## src/rtl/seg_dyn_scan_ctrl.sv

```systemverilog
// seg_dyn_scan_ctrl
//   Drives a 6-digit multiplexed seven-segment display from a binary display
//   bus. A free-running shift-add-3 engine converts the 20-bit value to six
//   BCD digits and publishes them, together with point and sign, into shadow
//   registers in one atomic update every 22 cycles. The scan logic shows one
//   digit per slot and applies leading-zero blanking, decimal points and the
//   minus sign.
//
// Ports
//   sys_clk    system clock
//   sys_rst_n  asynchronous reset, active low
//   data       unsigned value to display (clamped to 999_999)
//   point      decimal-point enables, bit i = digit i (digit 0 rightmost)
//   sign       1 = show a minus sign left of the leftmost shown digit
//   seg_en     1 = display on, 0 = all blank
//   sel        one-hot digit select, active high
//   seg        segment drive, active low, seg[7]=dp, seg[6:0]=g..a
module seg_dyn_scan_ctrl #(
  parameter int CNT_SCAN_MAX = 49_999
) (
  input  logic        sys_clk,
  input  logic        sys_rst_n,
  input  logic [19:0] data,
  input  logic [5:0]  point,
  input  logic        sign,
  input  logic        seg_en,
  output logic [5:0]  sel,
  output logic [7:0]  seg
);

  localparam int CW = (CNT_SCAN_MAX > 0) ? $clog2(CNT_SCAN_MAX + 1) : 1;
  localparam logic [CW-1:0] CNT_MAX_C = CW'(CNT_SCAN_MAX);
  localparam logic [19:0]   DATA_MAX  = 20'd999_999;

  typedef enum logic [1:0] {ST_IDLE, ST_SHIFT, ST_LOAD} conv_st_t;

  // ---------------------------------------------------------------- scan
  logic [CW-1:0] cnt_q, cnt_d;
  logic [2:0]    idx_q, idx_d;

  always_comb begin
    cnt_d = cnt_q + CW'(1);
    idx_d = idx_q;
    if (cnt_q == CNT_MAX_C) begin
      cnt_d = '0;
      idx_d = (idx_q == 3'd5) ? 3'd0 : idx_q + 3'd1;
    end
  end

  always_ff @(posedge sys_clk or negedge sys_rst_n) begin
    if (!sys_rst_n) begin
      cnt_q <= '0;
      idx_q <= '0;
    end else begin
      cnt_q <= cnt_d;
      idx_q <= idx_d;
    end
  end

  // ----------------------------------------------------------- converter
  conv_st_t    state_q, state_d;
  logic [19:0] bin_q, bin_d;
  logic [23:0] bcd_q, bcd_d, bcd_adj;
  logic [5:0]  wpt_q, wpt_d;
  logic        wsgn_q, wsgn_d;
  logic [4:0]  shcnt_q, shcnt_d;
  logic [23:0] shd_bcd_q, shd_bcd_d;
  logic [5:0]  shd_pt_q, shd_pt_d;
  logic        shd_sgn_q, shd_sgn_d;

  always_comb begin
    for (int i = 0; i < 6; i++) begin
      bcd_adj[4*i +: 4] = (bcd_q[4*i +: 4] >= 4'd5) ? bcd_q[4*i +: 4] + 4'd3
                                                     : bcd_q[4*i +: 4];
    end
  end

  always_comb begin
    state_d   = state_q;
    bin_d     = bin_q;
    bcd_d     = bcd_q;
    wpt_d     = wpt_q;
    wsgn_d    = wsgn_q;
    shcnt_d   = shcnt_q;
    shd_bcd_d = shd_bcd_q;
    shd_pt_d  = shd_pt_q;
    shd_sgn_d = shd_sgn_q;
    case (state_q)
      ST_IDLE: begin
        bin_d   = (data > DATA_MAX) ? DATA_MAX : data;
        bcd_d   = '0;
        wpt_d   = point;
        wsgn_d  = sign;
        shcnt_d = '0;
        state_d = ST_SHIFT;
      end
      ST_SHIFT: begin
        {bcd_d, bin_d} = {bcd_adj, bin_q} << 1;
        shcnt_d        = shcnt_q + 5'd1;
        if (shcnt_q == 5'd19) state_d = ST_LOAD;
      end
      ST_LOAD: begin
        // value, point and sign land together so a slot never mixes frames
        shd_bcd_d = bcd_q;
        shd_pt_d  = wpt_q;
        shd_sgn_d = wsgn_q;
        state_d   = ST_IDLE;
      end
      default: state_d = ST_IDLE;
    endcase
  end

  always_ff @(posedge sys_clk or negedge sys_rst_n) begin
    if (!sys_rst_n) begin
      state_q   <= ST_IDLE;
      bin_q     <= '0;
      bcd_q     <= '0;
      wpt_q     <= '0;
      wsgn_q    <= 1'b0;
      shcnt_q   <= '0;
      shd_bcd_q <= '0;
      shd_pt_q  <= '0;
      shd_sgn_q <= 1'b0;
    end else begin
      state_q   <= state_d;
      bin_q     <= bin_d;
      bcd_q     <= bcd_d;
      wpt_q     <= wpt_d;
      wsgn_q    <= wsgn_d;
      shcnt_q   <= shcnt_d;
      shd_bcd_q <= shd_bcd_d;
      shd_pt_q  <= shd_pt_d;
      shd_sgn_q <= shd_sgn_d;
    end
  end

  // -------------------------------------------------- blanking / decode
  logic [2:0] msd, hpt, blank_b;
  logic [3:0] nib;
  logic [6:0] code;
  logic       dp_n;
  logic [5:0] sel_q, sel_d;
  logic [7:0] seg_q, seg_d;

  always_comb begin
    msd = '0;
    hpt = '0;
    nib = '0;
    for (int i = 0; i < 6; i++) begin
      if (shd_bcd_q[4*i +: 4] != 4'd0) msd = 3'(i);
      if (shd_pt_q[i])                 hpt = 3'(i);
      if (idx_q == 3'(i))              nib = shd_bcd_q[4*i +: 4];
    end
    // an all-zero frame leaves B at 0 so digit 0 still shows "0"
    blank_b = (msd > hpt) ? msd : hpt;
  end

  always_comb begin
    case (nib)
      4'd0:    code = 7'h40;
      4'd1:    code = 7'h79;
      4'd2:    code = 7'h24;
      4'd3:    code = 7'h30;
      4'd4:    code = 7'h19;
      4'd5:    code = 7'h12;
      4'd6:    code = 7'h02;
      4'd7:    code = 7'h78;
      4'd8:    code = 7'h00;
      4'd9:    code = 7'h10;
      default: code = 7'h7F;
    endcase
  end

  always_comb begin
    dp_n  = ~shd_pt_q[idx_q];
    sel_d = '0;
    seg_d = 8'hFF;
    if (seg_en) begin
      sel_d = 6'(1) << idx_q;
      if (idx_q <= blank_b)
        seg_d = {dp_n, code};
      else if (shd_sgn_q && (idx_q == blank_b + 3'd1))
        seg_d = {dp_n, 7'h3F};   // minus: g only; never reached when B=5
      else
        seg_d = {dp_n, 7'h7F};   // blank digit may still carry its DP
    end
  end

  always_ff @(posedge sys_clk or negedge sys_rst_n) begin
    if (!sys_rst_n) begin
      sel_q <= '0;
      seg_q <= 8'hFF;
    end else begin
      sel_q <= sel_d;
      seg_q <= seg_d;
    end
  end

  assign sel = sel_q;
  assign seg = seg_q;

endmodule

```

## config.mk

```make
export PLATFORM = ihp-sg13g2
export DESIGN_NAME = seg_dyn_scan_ctrl
export DESIGN_NICKNAME = d
export VERILOG_FILES = /design/src/rtl/seg_dyn_scan_ctrl.sv
export SDC_FILE = /design/constraint.sdc
export NUM_CORES = 1
export LEC_CHECK = 0
export BUFFER_PORTS_ARGS = -buffer_cell sg13g2_buf_2
export CAP_MARGIN = 20
export CORE_ASPECT_RATIO = 1.5
export CORE_UTILIZATION = 30
export DETAILED_ROUTE_END_ITERATION = 6
export PLACE_DENSITY = 0.55
export SYNTH_ARGS = -nofsm -noshare
export SYNTH_HDL_FRONTEND = slang
export SYNTH_SLANG_ARGS = --single-unit
```

## constraint.sdc

```tcl
create_clock -name sys_clk -period 1.42 [get_ports sys_clk]
set_input_delay 0.142 -clock sys_clk [delete_from_list [all_inputs] [get_ports sys_clk]]
set_output_delay 0.142 -clock sys_clk [all_outputs]
set_load 0.1 [all_outputs]
```

==> reports/metrics.csv, run 1 <==
metric,value,unit
Fin. Hold Viols,0,
Vias,4625,
Hold WS,42.0,ps
setup TNS,0,ps
fmax,0.738,GHz
CTS tree,built,
"FF+latch count, synth",122,
top-area cell type share of the netlist area,0.532,
number of global-route vias before repair,4817,
syn_area_per_cell,17.9,µm²
overall power,11.3,mW
fillers,2333,
1st-iter DRT viols,187,
commonest cells in the netlist,"122 x dfrbpq_1, 51 x o21ai_1, 50 x buf_1, 49 x mux2_1, 46 x inv_1",
Cell Pwr Density,836,nW/µm²
Main synth FF type,dfrbpq_1,
die width,193,µm
slowest library cell on the worst path,mux4_1,
Skew-Pair Late Insertion Delay,370,ps
"count leader, synth",dfrbpq_1,
Place WS,25.8,ps
max-fanout violation count,1,
cts bufs inserted,49,
Mapped Nets,658,
worst endpoint required time,1660,ps
Die Ht,272,µm
Worst Slack Setup Final,65.4,ps
P_leak,1550,nW
"Max FO, Critical Path",8,
ant diodes,0,
CTS H-Tree Depth,5,
io pins,44,
number of remaining DRC errors,0,
crit end category,flop,
Area Growth Syn to Fin,20.5,%
global-route wire length before repair,30.2,mm
largest net degree at the start of global routing,17,
GR Overflow Total,0,
crit path DAT,1600,ps
clock tree sinks,122,
"slowest stage delay, CP",230,ps
main area contributors after synthesis,"dfrbpq_1 53%, mux2_1 7.9%, o21ai_1 4.1%",
"Slew Viols, Final",0,
critical path cell sequence,"buf_8, mux4_1, a22oi_1, buf_1, a21o_1, nand4_1, o21ai_1",
Final period util,0.954,
I/O Buffers,43,
Starting Density,0.305,
routed vias/inst,6.01,
Least-Margin Pin Slew,245,ps
Rows,62,
hold crit path type,in -> reg,
nets@finish,795,
Pre-Repair DR Iteration Count,4,
wire length per cell,24.2,µm
layout cell share with drive strength beyond 1,0.156,
"area leader, netlist",dfrbpq_1,
n_taps,0,
Post-Syn Instances,628,
post-synthesis sequential area ratio,0.532,
GRT Util Overall,0.0499,
gpl congestion,0.480,
Die ar.,52500,µm²
Max Cap Violations,0,
core region area,36900,µm²
worst setup path category,reg -> reg,
post-route minimum period,1350,ps
status,"complete, but fails checks",
Peak VDD IR,21000,µV
CP Launch Type,flop,
Root Buffer,buf_8,
Rel. slew slack,0.902,
antenna violations before repair,0,
detailed placement HPWL,13.8,mm
Clock transition at path regs,20,ps
"Setup violations, final",0,
Mapped Area,11200,µm²
final WL,18.6,mm
clock tree buffer depth,3,
Synthesis Warnings,1,
Antenna Violating Nets Remaining,0,
final setup skew,11.9,ps
Netlist cell types,36,
failing checks,max-fanout violations,
-- cells by family (layout without fill, tap and decap cells) --
| logic type | count (synthesis) | in the layout | synth area share |
|---|---|---|---|
| DFF | 122 | 122 | 0.532 |
| muxes | 54 | 54 | 0.0912 |
| and+or+nand+nor | 190 | 190 | 0.154 |
| AOI/OAI and AO/OA | 131 | 131 | 0.123 |
| buffers and inverters | 108 | 249 | 0.0702 |
| xor gates and xnor gates | 23 | 23 | 0.0297 |
-- sequential cells by signal, summed over array words and instances, names as in the netlist, 3 cells and up --
name       cells
shd_pt_q       6
wpt_q          6
idx_q          3
sel            6
shd_bcd_q     24
shcnt_q        5
cnt_q         16
bin_q         20
bcd_q         24
seg            8
-- final timing paths --
| check | from | endpoint | slack, ps | depth (start not counted) |
|---|---|---|---|---|
| worst max-delay path | idx_q[0]$_DFFE_PN0P_ | seg[6]$_DFF_PN1_ | 70 | 7 |
| worst min-delay path | data[16] | bin_q[16]$_DFFE_PN0P_ | 40 | 4 |
| worst max register to register | idx_q[0]$_DFFE_PN0P_ | seg[6]$_DFF_PN1_ | 70 | 7 |
| worst min register to register | cnt_q[3]$_DFF_PN0_ | cnt_q[3]$_DFF_PN0_ | 280 | 1 |
| max in group asynchronous | sys_rst_n | cnt_q[1]$_DFF_PN0_ | 920 | 3 |
| min in group asynchronous | sys_rst_n | bcd_q[22]$_DFFE_PN0P_ | 130 | 2 |
-- worst max-delay path, delay by kind of cell (launching register included) --
family | cells | cell delay, ps
AOI/OAI and AO/OA | 3 | 330
buffers and inverters | 2 | 290
DFF | 1 | 210
muxes | 1 | 230
and+or+nand+nor | 1 | 170
-- routing by layer --
layer | vias to the layer above | wire, µm | track usage
Metal1 | 2538 | - | -
Metal2 | 2070 | 11100 | 0.133
Metal3 | 17 | 7370 | 0.0721
Metal4 | 0 | 89 | 0
Metal5 | - | 0 | 0
-- final cells by class --
cell class	instances	area, µm²	share of cell area
repair buffers	147	1300	0.0959
multi-input cells	398	4470	0.330
flip-flops and latches	122	5980	0.441
clock buffers	49	1500	0.111
inverters	47	258	0.0190
clock inverters	6	32.7	0.00241
-- cells in the final DEF (no fill, tap or decap), types with 2 or more instances in the layout --
cell type	instances
dfrbpq_1	122
buf_1	78
buf_2	57
inv_1	52
o21ai_1	51
mux2_1	49
nor2_1	40
nand2_1	39
buf_8	36
a22oi_1	35
nor2b_1	22
a21oi_1	17
nand2b_1	16
nand3b_1	16
buf_16	16
a221oi_1	14
xor2_1	14
a21o_1	13
and2_1	11
nor3_1	9
xnor2_1	9
dlygate4sd3_1	8
nand3_1	7
nor4_1	6
or4_1	4
or2_1	4
and3_1	4
nand4_1	4
mux2_2	3
or4_2	2
mux4_1	2
and4_1	2
-- power by group --
part | switching, mW | internal [mW]
Combinational | 0.776 | 0.579
Sequential | 0.163 | 5.16
Clock | 1.30 | 3.34
Total | 2.24 | 9.08
-- through the flow --
stage	cell area, µm²	instances	utilization
6_report	13500	769	0.367
2_1_floorplan	11200	628	-
5_1_grt	13500	769	0.367
4_1_cts	13500	767	0.366
3_5_place_dp	11800	704	0.321
3_3_place_gp	11800	704	0.321
-- timing repair --
| item | 4_1_cts | 5_1_grt |
|---|---|---|
| endpoints found under the hold margin | 10 | 0 |
| gates resized for setup | 0 | 4 |
| hold buffers | 8 | 0 |
| setup buffers | 0 | 2 |
| endpoints found under the setup margin | 0 | 7 |
(Power assumes the default switching activity.)
==> run 2: changes to the inputs <==
- BUFFER_PORTS_ARGS: -buffer_cell sg13g2_buf_2 -> default
- CELL_PAD_IN_SITES_DETAIL_PLACEMENT: default -> 1
- CELL_PAD_IN_SITES_GLOBAL_PLACEMENT: default -> 2
- DONT_BUFFER_PORTS: default -> 1
- PLACE_DENSITY: 0.55 -> 0.71
- clock period: 1.42 -> 1.2 ns (I/O delays scaled with it)
==> run 2 against run 1 <==
  * The flow finishes with violations (negative hold slack, max-fanout violations, negative setup slack)
  * Register-to-register slack lost 180 ps
  * Sequential share of layout area shrank 0.37 points
  * Maximum frequency increased by 3.2%
  * Via count grew 2.1%
  * First-iteration DRC count decreased by 12%
  * Flip-flop and latch count did not move
==> reports/metrics.csv, run 2 (same netlist as run 1, synthesis figures left out) <==
metric,value,unit
post-route minimum period,1310,ps
largest net degree at the start of global routing,123,
Pre-Repair DR Iteration Count,4,
final WL,20.6,mm
crit path DAT,1530,ps
Clock transition at path regs,20,ps
final setup skew,7.57,ps
slowest library cell on the worst path,dfrbpq_2,
crit-path most repeated cell,buf_2,
Metal4 WL,308,µm
Fin. Hold Viols,116,
"Max FO, Critical Path",7,
Reg2Reg Setup Slack,-110,ps
fmax,0.762,GHz
"Slew Viols, Final",0,
Area Growth Syn to Fin,21.8,%
Least-Margin Pin Slew,419,ps
Max Cap Violations,0,
"Setup violations, final",7,
Rel. slew slack,0.833,
Metal2 Wirelength,12.1,mm
core region area,36900,µm²
worst setup path category,reg -> reg,
number of remaining DRC errors,0,
crit end category,flop,
Antenna Violating Nets Remaining,0,
GR Overflow Total,0,
ant diodes,0,
RSZ-0062 raised after global routing,true,
Final period util,1.09,
detailed placement HPWL,14.3,mm
clock tree sinks,122,
cts bufs inserted,49,
"most common cell after layout, fill and taps aside",dfrbpq_1,
Cell Pwr Density,988,nW/µm²
Buffers & Inverters on Critical Path,3,
CTS tree,built,
final instance area,13700,µm²
Die Ht,272,µm
critical path cell sequence,"buf_2, nand2b_1, nand3_1, a221oi_1, buf_2, buf_2, nand2_1, a221oi_1",
Int Power,10.8,mW
I/O Buffers,0,
dpl cell area,11500,µm²
number of global-route vias before repair,5109,
routed vias/inst,6.23,
DR WL Metal3,8.11,mm
CP Launch Type,flop,
1st-iter DRT viols,164,
status,"complete, but fails checks",
overall power,13.5,mW
die width,193,µm
hold crit path type,in -> async,
switching share of power,0.199,
Hold WS,-111,ps
worst endpoint required time,1410,ps
critical path startpoint,idx_q[1]$_DFFE_PN0P_,
R2R depth,8,
fillers,2501,
failing checks,"negative hold slack, max-fanout violations, negative setup slack",
FF-to-FF Start,idx_q[1]$_DFFE_PN0P_,
Rows,62,
CTS H-Tree Depth,5,
Starting Density,0.305,
Die ar.,52500,µm²
wire length per cell,27.1,µm
gpl congestion,0.507,
setup TNS,-595,ps
R2R Path End,seg[5]$_DFF_PN1_,
n_taps,0,
GRT Util Overall,0.0543,
most frequent cells in the layout,"115 x dfrbpq_1, 82 x buf_1, 52 x inv_1",
Vias,4724,
Root Buffer,buf_8,
Peak VDD IR,24200,µV
clock power share,0.408,
Seq pwr share,0.464,
nets@finish,784,
global-route wire length before repair,33.4,mm
Skew-Pair Late Insertion Delay,370,ps
Worst Slack Setup Final,-113,ps
Psw,2.70,mW
"slowest stage delay, CP",210,ps
max-fanout violation count,1,
antenna violations before repair,0,
Crit path max-delay family,buffers and inverters,
P_leak,1490,nW
layout cell share with drive strength beyond 1,0.128,
leading registers by flop count,"bcd_q: 24 flops, shd_bcd_q: 24 flops, bin_q: 20 flops",
clock tree buffer depth,3,
Logic pwr share,0.127,
io pins,44,
[run 2: power groups by stage]
stage	logic, mW	registers (mW)	clock network [mW]
CTS	1.71	6.28	5.59
floorplan	1.19	6.27	0
global placement	1.56	6.29	0
finish	1.72	6.28	5.52
global route	1.87	6.33	5.81
detailed placement	1.61	6.31	0
[run 2: worst max path at each step]
stage	endpoint	slack, ps	depth (start not counted)
floorplan	seg[5]$_DFF_PN1_	-30	6
global placement	seg[5]$_DFF_PN1_	-90	8
detailed placement	seg[5]$_DFF_PN1_	-170	8
CTS	seg[5]$_DFF_PN1_	-110	8
global route	seg[5]$_DFF_PN1_	-220	8
finish	seg[5]$_DFF_PN1_	-110	8
[run 2: area by class of cell]
cell class | count | area, µm² | area share
Clock buffer | 49 | 1500 | 0.110
Clock inverter | 6 | 32.7 | 0.00239
Inverter | 47 | 258 | 0.0188
Multi-Input combinational cell | 398 | 4520 | 0.330
Sequential cell | 122 | 5990 | 0.438
Timing Repair Buffer | 136 | 1380 | 0.101
[run 2: metrics by stage]
step / instances / setup WS, ps / util
2_1_floorplan: 628 / -30.0 / -
3_3_place_gp: 665 / -86.2 / 0.312
3_5_place_dp: 665 / -169 / 0.312
4_1_cts: 752 / -110 / 0.369
5_1_grt: 758 / -220 / 0.371
6_report: 758 / -113 / 0.371
[run 2: layer usage]
metal   part of all wire  up-vias  GRT usage
Metal1                 -     2522          -
Metal4             0.015        0    0.00100
Metal3              0.39       43     0.0743
Metal5                 0        -          0
Metal2              0.59     2159      0.149
[run 2: timing repair]
item | CTS | global route
pin swaps | 6 | 4
setup endpoints to repair | 7 | 15
hold buffers | 28 | 2
gates resized for setup | 10 | 10
endpoints found under the hold margin | 68 | 2
gates cloned | 0 | 0
setup buffers | 4 | 4
==> run 3: changes to the inputs <==
- CORE_MARGIN: default -> 25
- CTS_BUF_LIST: default -> sg13g2_buf_16
==> run 3 against run 2 <==
  * The flow still finishes with violations (negative hold slack, max-fanout violations, negative setup slack)
  * Core utilization rose by 1.5 points
  * Combinational power increased by 2%
  * Hold slack better by 79 ps
  * Die area is 14% higher
  * Global-route usage is 0.57 points lower
  * Sequential share of layout area decreased by 1.7 points
  * First-iteration DRC count grew 4.9%
  * Critical path type unchanged
  * Largest power group is now clock
==> reports/metrics.csv, run 3 (same netlist as run 1, synthesis figures left out) <==
metric,value,unit
Cell Pwr Density,1110,nW/µm²
clock power share,0.492,
Skew-Pair Late Insertion Delay,290,ps
most frequent cells in the layout,"113 x dfrbpq_1, 88 x buf_1, 52 x inv_1",
Int Power,12.8,mW
number of remaining DRC errors,0,
1st-iter DRT viols,172,
gpl congestion,0.492,
Worst Slack Setup Final,-83.1,ps
placed insts,679,
register area,5990,µm²
io pins,44,
Peak VDD IR,15300,µV
Final period util,1.07,
area of the multi-input gates,4550,µm²
Logic pwr share,0.111,
Seq pwr share,0.396,
cts bufs inserted,49,
"Setup violations, final",7,
GRT Util Overall,0.0486,
Starting Density,0.305,
I/O Buffers,0,
GR Overflow Total,0,
antenna violations before repair,0,
Antenna Violating Nets Remaining,0,
clock tree sinks,122,
CP Launch Type,flop,
failing checks,"negative hold slack, max-fanout violations, negative setup slack",
core region area,36900,µm²
n_taps,0,
RSZ-0062 raised after global routing,true,
leading registers by flop count,"bcd_q: 24 flops, shd_bcd_q: 24 flops, bin_q: 20 flops",
Vias,4719,
Hold WS,-32.2,ps
switching share of power,0.193,
Root Buffer,buf_16,
ant diodes,0,
critical path cell sequence,"or4_2, or2_2, a221oi_1, buf_2, mux2_2, a22oi_1, o21ai_1",
P_leak,1460,nW
CTS tree,built,
CTS H-Tree Depth,5,
post-route minimum period,1280,ps
number of global-route vias before repair,5083,
Rows,62,
max-fanout violation count,1,
"Max FO, Critical Path",4,
Die ar.,59700,µm²
Psw,3.06,mW
die width,208,µm
final WL,21.1,mm
Least-Margin Pin Slew,426,ps
Rel. slew slack,0.830,
clock tree buffer depth,3,
nets@finish,779,
worst setup path category,reg -> reg,
Max Cap Violations,0,
routed vias/inst,6.27,
crit path DAT,1450,ps
Area Growth Syn to Fin,26.8,%
wire length per cell,28.1,µm
largest net degree at the start of global routing,123,
final setup skew,9.04,ps
worst endpoint required time,1360,ps
Fin. Hold Viols,12,
Pre-Repair DR Iteration Count,4,
"Slew Viols, Final",0,
status,"complete, but fails checks",
Clock transition at path regs,20,ps
detailed placement HPWL,14.9,mm
fin cells,753,
Place WS,-107,ps
layout cell share with drive strength beyond 1,0.149,
setup TNS,-492,ps
slowest library cell on the worst path,or4_2,
Die Ht,287,µm
crit end category,flop,
"slowest stage delay, CP",260,ps
fmax,0.779,GHz
"most common cell after layout, fill and taps aside",dfrbpq_1,
fillers,2463,
hold crit path type,in -> async,
global-route wire length before repair,33.9,mm
[run 3: changes by cell type in the layout (fill, tap and decap cells not counted), sizes merged]
cell and change:
dlygate4sd3 -21, buf +16
[run 3: through the flow]
| stage | power, mW | util | cell area [µm²] | hold slack [ps] |
|---|---|---|---|---|
| 2_1_floorplan | 7.47 | - | 11200 | 217 |
| 3_3_place_gp | 7.87 | 0.316 | 11600 | 217 |
| 3_5_place_dp | 7.95 | 0.316 | 11700 | 218 |
| 4_1_cts | 15.9 | 0.382 | 14100 | 12.7 |
| 5_1_grt | 16.3 | 0.386 | 14200 | 10.2 |
| 6_report | 15.9 | 0.386 | 14200 | -32.2 |
[run 3: cell type report]
cell class              count  share of cell area
clock inverters             6             0.00229
multi-input cells         398               0.319
inverters                  47              0.0181
flip-flops and latches    122               0.421
repair buffers            131              0.0837
clock buffers              49               0.156
[run 3: per-layer routing]
layer / wire [µm] / global-route usage
Metal2: 12500 / 0.133
Metal3: 8400 / 0.0680
Metal4: 280 / 0
Metal5: 0 / 0
[run 3: power groups by stage]
stage                     sequential, mW  clock [mW]  combinational [mW]
after floorplan                     6.27           0                1.19
after global placement              6.29           0                1.58
after detailed placement            6.31           0                1.64
after CTS                           6.28        7.88                1.70
after global routing                6.33        8.09                1.91
final                               6.29        7.80                1.76
[run 3: worst max-delay path, delay by kind of cell (launching register included)]
kind	cells	cell delay (ps)
AOI/OAI and AO/OA	3	260
DFF	1	170
and+or+nand+nor	2	400
muxes	1	190
buffers and inverters	1	140
[run 3: timing repair]
action                                  CTS  global route
cloned                                    0             0
endpoints found under the setup margin    7            11
hold endpoints to repair                 11             1
pin swaps                                 2            10
setup buffers                             4             6
hold buffers                              8             1
gates resized for setup                   5            18
[run 3: worst paths after layout]
check | to | start | cells after the start | slack, ps
min in group sys_clk | bin_q[19]$_DFFE_PN0P_ | data[19] | 3 | 30
worst max register to register | seg[6]$_DFF_PN1_ | shd_bcd_q[22]$_DFFE_PN0P_ | 7 | -80
worst max-delay path | seg[6]$_DFF_PN1_ | shd_bcd_q[22]$_DFFE_PN0P_ | 7 | -80
max in group asynchronous | bin_q[15]$_DFFE_PN0P_ | sys_rst_n | 0 | 1110
worst min register to register | cnt_q[1]$_DFF_PN0_ | cnt_q[1]$_DFF_PN0_ | 1 | 280
worst min-delay path | cnt_q[0]$_DFF_PN0_ | sys_rst_n | 0 | -30
